==> config.mk <==
export PLATFORM = asap7
export DESIGN_NAME = prism_sp_cookie_rr_scheduler_flat
export DESIGN_NICKNAME = d
export VERILOG_FILES = /design/src/rtl/prism_sp_cookie_rr_scheduler_if.sv /design/src/rtl/prism_sp_cookie_rr_scheduler.sv /design/src/flat_wrapper.sv
export SDC_FILE = /design/constraint.sdc
export NUM_CORES = 1
export LEC_CHECK = 0
export ABC_CLOCK_PERIOD_IN_PS = 1720
export BUFFER_PORTS_ARGS = -buffer_cell BUFx2_ASAP7_75t_R
export CORE_MARGIN = 1
export CORE_UTILIZATION = 30
export CORNER = WC
export DETAILED_ROUTE_END_ITERATION = 10
export PLACE_DENSITY = 0.57
export REMOVE_ABC_BUFFERS = 1
export SYNTH_ARGS = -nofsm -noshare
export SYNTH_HDL_FRONTEND = slang
export SYNTH_SLANG_ARGS = --single-unit
==> constraint.sdc <==
# times in ps, capacitances in fF
create_clock -name clock -period 1720 [get_ports clock]
set_clock_uncertainty 20 [all_clocks]
set_input_delay 344 -clock clock [delete_from_list [all_inputs] [get_ports clock]]
set_output_delay 344 -clock clock [all_outputs]
set_load 5 [all_outputs]
==> src/rtl/prism_sp_cookie_rr_scheduler_if.sv <==
// Bundle of the scheduler's control, source-FIFO and destination-FIFO signals.
// The scheduler takes the master side; whatever models the FIFOs takes the slave side.
interface prism_sp_cookie_rr_scheduler_if #(
    parameter int N_SRC       = 4,
    parameter int DATA_WIDTH  = 64,
    parameter int QUOTA_WIDTH = 4,
    parameter int SRC_WIDTH   = $clog2(N_SRC)
);
    logic                         enable;
    logic [N_SRC*QUOTA_WIDTH-1:0] quota_cfg;
    logic [N_SRC-1:0]             in_empty;
    logic [N_SRC-1:0]             in_rd_en;
    logic [N_SRC*DATA_WIDTH-1:0]  in_data;
    logic                         out_full;
    logic                         out_wr_en;
    logic [DATA_WIDTH-1:0]        out_data;
    logic [SRC_WIDTH-1:0]         out_src;
    logic                         busy;
    logic [31:0]                  pushed_count;

    modport master (
        input  enable, quota_cfg, in_empty, in_data, out_full,
        output in_rd_en, out_wr_en, out_data, out_src, busy, pushed_count
    );

    modport slave (
        output enable, quota_cfg, in_empty, in_data, out_full,
        input  in_rd_en, out_wr_en, out_data, out_src, busy, pushed_count
    );
endinterface

==> src/rtl/prism_sp_cookie_rr_scheduler.sv <==
// Weighted round-robin merge of N non-FWFT cookie FIFOs into one destination FIFO.
// Each grant pops, registers and pushes cookies (tagged with source) up to its burst quota.
module prism_sp_cookie_rr_scheduler #(
    parameter int N_SRC       = 4,
    parameter int DATA_WIDTH  = 64,
    parameter int QUOTA_WIDTH = 4,
    parameter int SRC_WIDTH   = $clog2(N_SRC)
) (
    input logic clock,
    input logic reset,
    prism_sp_cookie_rr_scheduler_if.master bus
);

    typedef enum logic [1:0] {IDLE, POP, LOAD, PUSH} state_e;

    state_e                 state_q, state_d;
    logic [SRC_WIDTH-1:0]   rr_ptr_q, rr_ptr_d;
    logic [SRC_WIDTH-1:0]   grant_q, grant_d;
    logic [QUOTA_WIDTH-1:0] quota_left_q, quota_left_d;
    logic [DATA_WIDTH-1:0]  hold_data_q, hold_data_d;
    logic [SRC_WIDTH-1:0]   hold_src_q, hold_src_d;
    logic [31:0]            count_q, count_d;

    logic                   found;
    logic [SRC_WIDTH-1:0]   cand;
    logic [SRC_WIDTH-1:0]   pick;
    logic [QUOTA_WIDTH-1:0] pick_quota;
    logic [SRC_WIDTH-1:0]   next_ptr;
    logic [N_SRC-1:0]       rd_en;
    logic                   wr_en;

    // First non-empty source at or after rr_ptr; a zero quota is promoted to one.
    always_comb begin
        found      = 1'b0;
        cand       = '0;
        pick       = '0;
        pick_quota = '0;
        for (int k = 0; k < N_SRC; k++) begin
            cand = SRC_WIDTH'((int'(rr_ptr_q) + k) % N_SRC);
            if (!found && !bus.in_empty[cand]) begin
                found = 1'b1;
                pick  = cand;
            end
        end
        pick_quota = bus.quota_cfg[int'(pick)*QUOTA_WIDTH +: QUOTA_WIDTH];
        if (pick_quota == '0) begin
            pick_quota = QUOTA_WIDTH'(1);
        end
    end

    assign next_ptr = (grant_q == SRC_WIDTH'(N_SRC - 1)) ? '0 : grant_q + SRC_WIDTH'(1);

    always_comb begin
        state_d      = state_q;
        rr_ptr_d     = rr_ptr_q;
        grant_d      = grant_q;
        quota_left_d = quota_left_q;
        hold_data_d  = hold_data_q;
        hold_src_d   = hold_src_q;
        count_d      = count_q;
        rd_en        = '0;
        wr_en        = 1'b0;
        case (state_q)
            IDLE: begin
                if (bus.enable && found) begin
                    grant_d      = pick;
                    quota_left_d = pick_quota;
                    state_d      = POP;
                end
            end
            POP: begin
                rd_en[grant_q] = 1'b1;
                state_d        = LOAD;
            end
            LOAD: begin
                hold_data_d = bus.in_data[int'(grant_q)*DATA_WIDTH +: DATA_WIDTH];
                hold_src_d  = grant_q;
                state_d     = PUSH;
            end
            PUSH: begin
                // Once popped, a cookie is always pushed; enable only gates the next pop.
                if (!bus.out_full) begin
                    wr_en        = 1'b1;
                    count_d      = count_q + 32'd1;
                    quota_left_d = quota_left_q - QUOTA_WIDTH'(1);
                    if (quota_left_d != '0 && bus.enable && !bus.in_empty[grant_q]) begin
                        state_d = POP;
                    end else begin
                        rr_ptr_d = next_ptr;
                        state_d  = IDLE;
                    end
                end
            end
            default: state_d = IDLE;
        endcase
    end

    always_ff @(posedge clock or posedge reset) begin
        if (reset) begin
            state_q      <= IDLE;
            rr_ptr_q     <= '0;
            grant_q      <= '0;
            quota_left_q <= '0;
            hold_data_q  <= '0;
            hold_src_q   <= '0;
            count_q      <= '0;
        end else begin
            state_q      <= state_d;
            rr_ptr_q     <= rr_ptr_d;
            grant_q      <= grant_d;
            quota_left_q <= quota_left_d;
            hold_data_q  <= hold_data_d;
            hold_src_q   <= hold_src_d;
            count_q      <= count_d;
        end
    end

    assign bus.in_rd_en     = rd_en;
    assign bus.out_wr_en    = wr_en;
    assign bus.out_data     = hold_data_q;
    assign bus.out_src      = hold_src_q;
    assign bus.busy         = (state_q != IDLE);
    assign bus.pushed_count = count_q;

    a_rd_not_empty: assert property (@(posedge clock) disable iff (reset)
        (bus.in_rd_en & bus.in_empty) == '0);
    a_rd_onehot: assert property (@(posedge clock) disable iff (reset)
        $onehot0(bus.in_rd_en));
    a_wr_not_full: assert property (@(posedge clock) disable iff (reset)
        !(bus.out_wr_en && bus.out_full));

endmodule

==> src/flat_wrapper.sv <==
// flat-port wrapper written by rule: the top's interface ports become plain ports
module prism_sp_cookie_rr_scheduler_flat 
#(
    parameter int N_SRC       = 4,
    parameter int DATA_WIDTH  = 64,
    parameter int QUOTA_WIDTH = 4,
    parameter int SRC_WIDTH   = $clog2(N_SRC)
)
  (clock, reset, bus_enable, bus_quota_cfg, bus_in_empty, bus_in_data, bus_out_full, bus_in_rd_en, bus_out_wr_en, bus_out_data, bus_out_src, bus_busy, bus_pushed_count);
  prism_sp_cookie_rr_scheduler_if #(.N_SRC(N_SRC), .DATA_WIDTH(DATA_WIDTH), .QUOTA_WIDTH(QUOTA_WIDTH), .SRC_WIDTH(SRC_WIDTH)) bus_i ();
  input logic clock;
  input logic reset;
  input wire logic [$bits(bus_i.enable)-1:0] bus_enable;
  input wire logic [$bits(bus_i.quota_cfg)-1:0] bus_quota_cfg;
  input wire logic [$bits(bus_i.in_empty)-1:0] bus_in_empty;
  input wire logic [$bits(bus_i.in_data)-1:0] bus_in_data;
  input wire logic [$bits(bus_i.out_full)-1:0] bus_out_full;
  output wire logic [$bits(bus_i.in_rd_en)-1:0] bus_in_rd_en;
  output wire logic [$bits(bus_i.out_wr_en)-1:0] bus_out_wr_en;
  output wire logic [$bits(bus_i.out_data)-1:0] bus_out_data;
  output wire logic [$bits(bus_i.out_src)-1:0] bus_out_src;
  output wire logic [$bits(bus_i.busy)-1:0] bus_busy;
  output wire logic [$bits(bus_i.pushed_count)-1:0] bus_pushed_count;
  assign bus_i.enable = bus_enable;
  assign bus_i.quota_cfg = bus_quota_cfg;
  assign bus_i.in_empty = bus_in_empty;
  assign bus_i.in_data = bus_in_data;
  assign bus_i.out_full = bus_out_full;
  assign bus_in_rd_en = bus_i.in_rd_en;
  assign bus_out_wr_en = bus_i.out_wr_en;
  assign bus_out_data = bus_i.out_data;
  assign bus_out_src = bus_i.out_src;
  assign bus_busy = bus_i.busy;
  assign bus_pushed_count = bus_i.pushed_count;
  prism_sp_cookie_rr_scheduler #(.N_SRC(N_SRC), .DATA_WIDTH(DATA_WIDTH), .QUOTA_WIDTH(QUOTA_WIDTH), .SRC_WIDTH(SRC_WIDTH)) u_core (.clock(clock), .reset(reset), .bus(bus_i));
endmodule
==> results by group, run 1 <==
Outcome
  – Status: completed

Floorplan
  – DIE AREA: 416.6 µm²
  – Width of the die: 20.41 µm
  – Initial core utilization: 0.3061
  – Std-Cell Rows: 67
  – Core area: 332.1 µm²
  – IO Count: 384
  – Die height: 20.41 µm

Timing
  – Fin crit share: 0.6148
  – Setup TNS: 0 ps
  – Slew @ Worst Pin: roughly 280 ps
  – Final setup violation count: 0
  – Crit path time final: 1057 ps
  – Fin. max-slew vios: 0
  – Relative slew slack: 0.1342
  – Setup ws final: about 660 ps
  – Fmax achieved: ~950 MHz
  – Fin. Hold Viols: 0
  – RSZ-0062 raised after global routing: no

Placement
  – Detailed placement HPWL: 2455 µm
  – Routability congestion estimate: 0.5587
  – Place WS: 776.9 ps
  – I/O Buffers: 383

Power and ir drop
  – Peak VDD IR: ~670 µV
  – PwrDens: 2824 mW/mm²
  – Pleak: 1267 nW

Layout
  – Multi-input logic area: 51.31 µm²
  – Reg area: 40.94 µm²
  – Antenna diodes: 0
  – Share of post-route cells with drive strength above 1: 0.4890
  – Synth-to-Final Area Change: 34.33%
  – # fillers: 1802
  – Net count reported at finish: 1503

GRT
  – Vias in the first global route: 8394
  – Grt ovf: 0
  – First-pass GRT wire length: 4543 µm
  – GRT Util Overall: 0.08714
  – Largest net degree at the start of global routing: 68

Setup path
  – CP endpoint kind: primary output
  – Crit path to: bus_in_rd_en[0]
  – WP data arrival: 693 ps
  – Worst Path Required: 1356 ps
  – FF-to-FF path depth: 8
  – R2r startpoint: u_core.grant_q[1]$_DFFE_PP0P_
  – Crit path buf inv count: 2
  – Critical path depth: 4
  – Kind of critical path: reg2out
  – CP cell instances: BUFx2 -> AND2x2 -> AND3x1 -> BUFx2
  – Worst path most repeated cell: BUFx2
  – Worst Setup Start Kind: flop
  – Slowest CP cell: DFFASRHQNx1
  – R2r setup slk: 885 ps
  – R2R Path End: u_core.rr_ptr_q[1]$_DFFE_PP0P_
  – Worst-path maximum fanout: 45
  – Worst stage delay on the critical path: 204 ps
  – Critical path's top delay family: flip-flops
  – CP Launch Point: u_core.grant_q[1]$_DFFE_PP0P_

CTS
  – Clock Path Buffers: 2
  – Skew-Pair Late Insertion Delay: 100 ps
  – Post-CTS resize count: 0
  – CTS H-Tree Depth: 3
  – CTS tree: built
  – Post-CTS Setup Bufs: 0
  – Sink Count: 108
  – Number of hold buffers added after CTS: 0
  – CTS Buf Count: 9
  – Clk root buf: BUFx4
  – Worst-path clk slew: 47 ps

Synth
  – Post-synthesis sequential area ratio: 0.4026
  – Post-synthesis xor/xnor area fraction: 0.03198
  – Ys Warns: 1
  – Synth top area share: 0.4026
  – Largest family of logic cells by synthesized area: compound AO/OA/AOI/OAI gates
  – Mapped Cells: just under 800
  – Synthesized area: just over 100 µm²
  – Yosys cell types: 27
  – Synth Register Bits: 108
  – Simple-gate share of the synthesized area: 0.1887
  – Area leader, netlist: DFFASRHQNx1
  – Syn avg cell area: 0.1322 µm²
  – Synth area leaders: DFFASRHQNx1, AO21x1, AO222x2, AND2x2, NOR2x1
  – Adder-cell share of the synthesized area: 0
  – Post-synthesis compound-gate area fraction: 0.2839

Drt
  – DR DRC count: 0
  – Wirelength per Cell: 2.291 µm
  – M2 wire length: 1161 µm
  – DRC marker count from the first detailed-route iteration: 250
  – ANT nets after route: 0
  – 1st-pass router iterations: 4
  – DR WL M3: 1277 µm
  – Vias/cell: between 6 and 7
  – DR WL M4: 382 µm
  – Vias: 9067
  – Routed wire length: 3118 µm

Run
  – Maxcap violations: 0

Worst hold path
  – Hold Path Class: reg2reg
## kinds of logic (layout without fill, tap and decap cells)
family	Yosys count	after routing
AND/OR/NAND/NOR	215	215
flip-flops	108	108
other	1	108
buffers and inverters	178	529
AO/OA/AOI/OAI	247	247
XOR/XNOR	20	20
## cell type report
type,instances,area share
Sequential cell,108,0.2997
Clock inverter,3,0.001815
Clock buffer,12,0.01003
Tie cell,108,0.03459
Inverter,123,0.03992
Tap cell,134,0.02861
Multi-Input combinational cell,482,0.3756
Timing Repair Buffer,391,0.2097
## synth_stat cells
library cell,n
AND3x1,3
AO22x1,4
NAND2x1,12
OR3x1,23
AO222x2,64
OA211x2,9
AO21x1,134
BUFx2,55
AOI22x1,1
OA21x2,8
TIEHIx1,1
XNOR2x1,3
NOR2x1,68
AO33x2,1
AO221x1,6
OA222x2,1
NOR3x1,1
OR5x1,5
OAI21x1,18
DFFASRHQNx1,108
OR4x1,9
AOI21x1,1
AND4x1,2
INVx1,123
AND2x2,88
XNOR2x2,17
OR2x2,4
## per-stage QoR
| stage | instances | total power [mW] | hold WS (ps) | util | area (µm²) |
|---|---|---|---|---|---|
| 2_1_floorplan | 821 | 0.3109 | 84.93 | - | 102.4 |
| 3_3_place_gp | 1346 | 0.3572 | 82.96 | 0.4064 | 135.0 |
| 3_5_place_dp | 1346 | 0.3580 | 80.87 | 0.4064 | 135.0 |
| 4_1_cts | 1361 | 0.3888 | 80.40 | 0.4112 | 136.6 |
| 5_1_grt | 1361 | 0.4021 | 85.04 | 0.4112 | 136.6 |
| 6_report | 1361 | 0.3858 | 80.45 | 0.4112 | 136.6 |
## report_power, final
| group | internal, mW | switching [mW] | total [mW] |
|---|---|---|---|
| registers | 0.0879 | 0.0207 | 0.109 |
| clock network | 0.0120 | 0.0188 | 0.0308 |
| logic | 0.115 | 0.130 | 0.246 |
| total | 0.215 | 0.170 | 0.386 |
## routing by layer
layer  GRT usage  part of all wire  up-vias
M5       0.04493             0.095        0
M6             0                 0        0
M3        0.1535              0.41      647
M4       0.04118              0.12      234
M7             0                 0        -
M1             -                 -     3460
M2        0.1932              0.37     4726
## worst reg2reg max path, delay by kind of cell, from the launching register on
| family | cells | stage delay, ps |
|---|---|---|
| DFF | 1 | 204 |
| buffers and inverters | 2 | 279 |
| AOI/OAI and AO/OA | 2 | 119 |
| and+or+nand+nor | 4 | 194 |
## layout by cell type (no fill, tap or decap), drive strengths merged, types with 6 or more instances in the layout
cell / Yosys / routed
NAND2: 12 / 12
NOR2: 68 / 68
OAI21: 18 / 18
AO221: 6 / 6
BUF: 55 / 403
OR3: 23 / 23
INV: 123 / 126
OA21: 8 / 8
DFFASRHQN: 108 / 108
AO222: 64 / 64
AND2: 88 / 88
OA211: 9 / 9
XNOR2: 20 / 20
OR4: 9 / 9
TIEHI: 1 / 108
AO21: 134 / 134
## registers in the layout, summed over array words and instances (netlist names)
register / flops
u_core.state_q: 2
u_core.quota_left_q: 4
u_core.rr_ptr_q: 2
u_core.bus.out_data: 64
u_core.bus.pushed_count: 32
u_core.grant_q: 2
u_core.bus.out_src: 2
## how the worst min path moves through the flow
stage / startpoint / to / slack (ps) / cells after the start
floorplan: u_core.rr_ptr_q[0]$_DFFE_PP0P_ / u_core.rr_ptr_q[0]$_DFFE_PP0P_ / 85 / 2
global placement: u_core.bus.pushed_count[31]$_DFFE_PP0P_ / u_core.bus.pushed_count[31]$_DFFE_PP0P_ / 83 / 2
detailed placement: u_core.bus.pushed_count[31]$_DFFE_PP0P_ / u_core.bus.pushed_count[31]$_DFFE_PP0P_ / 81 / 2
CTS: u_core.bus.pushed_count[31]$_DFFE_PP0P_ / u_core.bus.pushed_count[31]$_DFFE_PP0P_ / 80 / 2
global route: u_core.bus.pushed_count[31]$_DFFE_PP0P_ / u_core.bus.pushed_count[31]$_DFFE_PP0P_ / 85 / 2
finish: u_core.bus.pushed_count[31]$_DFFE_PP0P_ / u_core.bus.pushed_count[31]$_DFFE_PP0P_ / 80 / 2
Note: power is estimated with default switching activity, not from simulation.
==> run 2, diff against run 1 <==
ABC_CLOCK_PERIOD_IN_PS = 1090   (was 1720)
clock period = 1090 ps   (was 1720 ps; I/O delays follow)
==> results by group, run 2 (synthesis gave the netlist of run 1 again) <==
CTS
  – Post-CTS Setup Bufs: 0 (unchanged)
  – Clock Path Buffers: 2 (unchanged)
  – Sink Count: 108 (unchanged)
  – Clk root buf: BUFx4
  – CTS Buf Count: 9 (unchanged)
  – Worst-path clk slew: 46 ps (about the same)
  – Skew-Pair Late Insertion Delay: 99 ps (about the same)
  – CTS H-Tree Depth: 3 (unchanged)
  – CTS tree: built
  – Number of hold buffers added after CTS: 0 (unchanged)
  – Post-CTS resize count: 0 (unchanged)

Timing
  – Crit path time final: 774.2 ps
  – Relative slew slack: 0.1725 (+0.03829)
  – RSZ-0062 raised after global routing: no
  – Final setup violation count: 0 (unchanged)
  – Hold slack: 80.63 ps (+0.1878 ps)
  – Fin crit share: 0.7103
  – Fin. max-slew vios: 0 (unchanged)
  – Slew @ Worst Pin: 264.8 ps (-12.25 ps)
  – Fin. Hold Viols: 0 (unchanged)
  – Fmax achieved: 1292 MHz
  – Setup TNS: 0 ps (unchanged)

Drt
  – DR DRC count: 0 (unchanged)
  – Vias/cell: 6.678 (+0.24%)
  – Routed wire length: 3071 µm (-1.5%)
  – DRC marker count from the first detailed-route iteration: 268 (+7.2%)
  – Vias: 9095 (+0.31%)
  – ANT nets after route: 0 (unchanged)
  – DR WL M3: 1276 µm (about the same)
  – DR WL M4: 356 µm (-6.8%)
  – 1st-pass router iterations: 4 (unchanged)
  – M2 wire length: 1166 µm (+0.43%)
  – Wirelength per Cell: 2.255 µm (-1.6%)

Power and ir drop
  – PwrDens: 4454 mW/mm² (+58%)
  – Pleak: 1270 nW (+0.20%)
  – Peak VDD IR: 1016 µV (+51%)

GRT
  – M4 Track Usage GR: 0.03928 (-0.001893)
  – M3 track demand over resource: 0.1522 (-0.001308)
  – Top Usage Layer GRT: M2
  – GRT Util Overall: 0.08596 (-0.001176)
  – Grt ovf: 0 (unchanged)
  – Largest net degree at the start of global routing: 81 (+19%)
  – First-pass GRT wire length: 4528 µm (-0.33%)
  – M2 Use GR: 0.1921 (-0.001102)
  – Vias in the first global route: 8427 (+0.39%)

Setup path
  – Crit path to: bus_in_rd_en[1]
  – WP data arrival: 536 ps (-157 ps)
  – FF-to-FF path depth: 6 (-2)
  – Worst path most repeated cell: AND2x2
  – CP cell instances: BUFx3 -> AND2x2 -> AND2x2 -> BUFx2
  – Worst Setup Start Kind: flop
  – R2r setup slk: 415 ps (-470 ps)
  – R2R Path End: u_core.bus.pushed_count[20]$_DFFE_PP0P_
  – Slowest CP cell: AND2x2
  – Kind of critical path: reg2out
  – CP endpoint kind: primary output
  – Worst stage delay on the critical path: 117 ps (-87 ps)
  – R2r startpoint: u_core.state_q[1]$_DFFE_PP0P_
  – Worst Path Required: 852 ps (-504 ps)
  – CP Launch Point: u_core.grant_q[1]$_DFFE_PP0P_
  – Worst-path maximum fanout: 67 (+49%)

Layout
  – # fillers: 1819 (+0.94%)
  – Share of post-route cells with drive strength above 1: 0.4894 (about the same)
  – Commonest cells after routing, fill and taps aside: BUFx2, AO21x1, INVx1
  – Core Util, Final: 0.4116 (about the same)
  – Antenna diodes: 0 (unchanged)
  – Net count reported at finish: 1503 (unchanged)
  – Synth-to-Final Area Change: 34.46% (about the same)
  – Commonest non-fill, non-tap cell in the layout: BUFx2
  – Max FFs per register: 64 (unchanged)
  – Multi-input logic area: 51.31 µm² (unchanged)
  – Reg area: 40.94 µm² (unchanged)

Floorplan
  – Width of the die: 20.41 µm (unchanged)
  – IO Count: 384 (unchanged)
  – DIE AREA: 416.6 µm² (unchanged)
  – Std-Cell Rows: 67 (unchanged)
  – Die height: 20.41 µm (unchanged)
  – Core area: 332.1 µm² (unchanged)
  – Initial core utilization: 0.3061 (unchanged)

Placement
  – Detailed placement HPWL: 2427 µm (-1.1%)
  – Routability congestion estimate: 0.5727 (+2.5%)
  – I/O Buffers: 383 (unchanged)

Outcome
  – Status: completed

Run
  – Maxcap violations: 0 (unchanged)

Worst hold path
  – Hold Path Class: reg2reg
[run 2: changes by cell type in the layout (fill, tap and decap cells not counted), moves of 2 or more]
cell,previous run,this run
BUFx5,3,0
BUFx8,1,3
BUFx3,0,4
BUFx2,389,387
[run 2: worst min-delay path by stage]
stage	startpoint	end	slack, ps	cells after the start
6_report	u_core.bus.pushed_count[31]$_DFFE_PP0P_	u_core.bus.pushed_count[31]$_DFFE_PP0P_	81	2
4_1_cts	u_core.bus.pushed_count[31]$_DFFE_PP0P_	u_core.bus.pushed_count[31]$_DFFE_PP0P_	82	2
3_5_place_dp	u_core.bus.pushed_count[31]$_DFFE_PP0P_	u_core.bus.pushed_count[31]$_DFFE_PP0P_	82	2
5_1_grt	u_core.bus.pushed_count[31]$_DFFE_PP0P_	u_core.bus.pushed_count[31]$_DFFE_PP0P_	86	2
2_1_floorplan	u_core.rr_ptr_q[0]$_DFFE_PP0P_	u_core.rr_ptr_q[0]$_DFFE_PP0P_	85	2
3_3_place_gp	u_core.bus.pushed_count[31]$_DFFE_PP0P_	u_core.bus.pushed_count[31]$_DFFE_PP0P_	82	2
[run 2: final cells by class]
type | count | share of cell area
tie | 108 | 0.03455
timing repair buffer | 391 | 0.2094
tap | 134 | 0.02858
inverter | 123 | 0.03988
multi-input combinational | 482 | 0.3753
clock inverter | 3 | 0.001706
sequential | 108 | 0.2995
clock buffer | 13 | 0.01109
[run 2: metrics by stage]
step	power, mW	setup WS [ps]	std cells	area, µm²
6_report	0.6089	315.8	1362	136.7
5_1_grt	0.6350	281.7	1362	136.7
4_1_cts	0.6138	302.6	1362	136.7
3_5_place_dp	0.5628	335.9	1346	135.0
3_3_place_gp	0.5618	340.0	1346	135.0
2_1_floorplan	0.4901	44.39	821	102.4
[run 2: report_power, final]
part | internal, mW | switching, mW | total [mW]
combinational | 0.181 | 0.207 | 0.389
clock | 0.0206 | 0.0300 | 0.0507
sequential | 0.139 | 0.0301 | 0.169
total | 0.340 | 0.267 | 0.609
[run 2: routing by layer]
| layer | up-vias | part of all wire |
|---|---|---|
| M3 | 620 | 0.42 |
| M5 | 0 | 0.089 |
| M6 | 0 | 0 |
| M4 | 229 | 0.12 |
| M7 | - | 0 |
| M1 | 3461 | - |
| M2 | 4785 | 0.38 |
[run 2: critical path: cells and delay by family, from the launching register on]
family / cells / cell delay, ps
flops: 1 / 106
buf+inv: 2 / 158
simple gates: 2 / 169
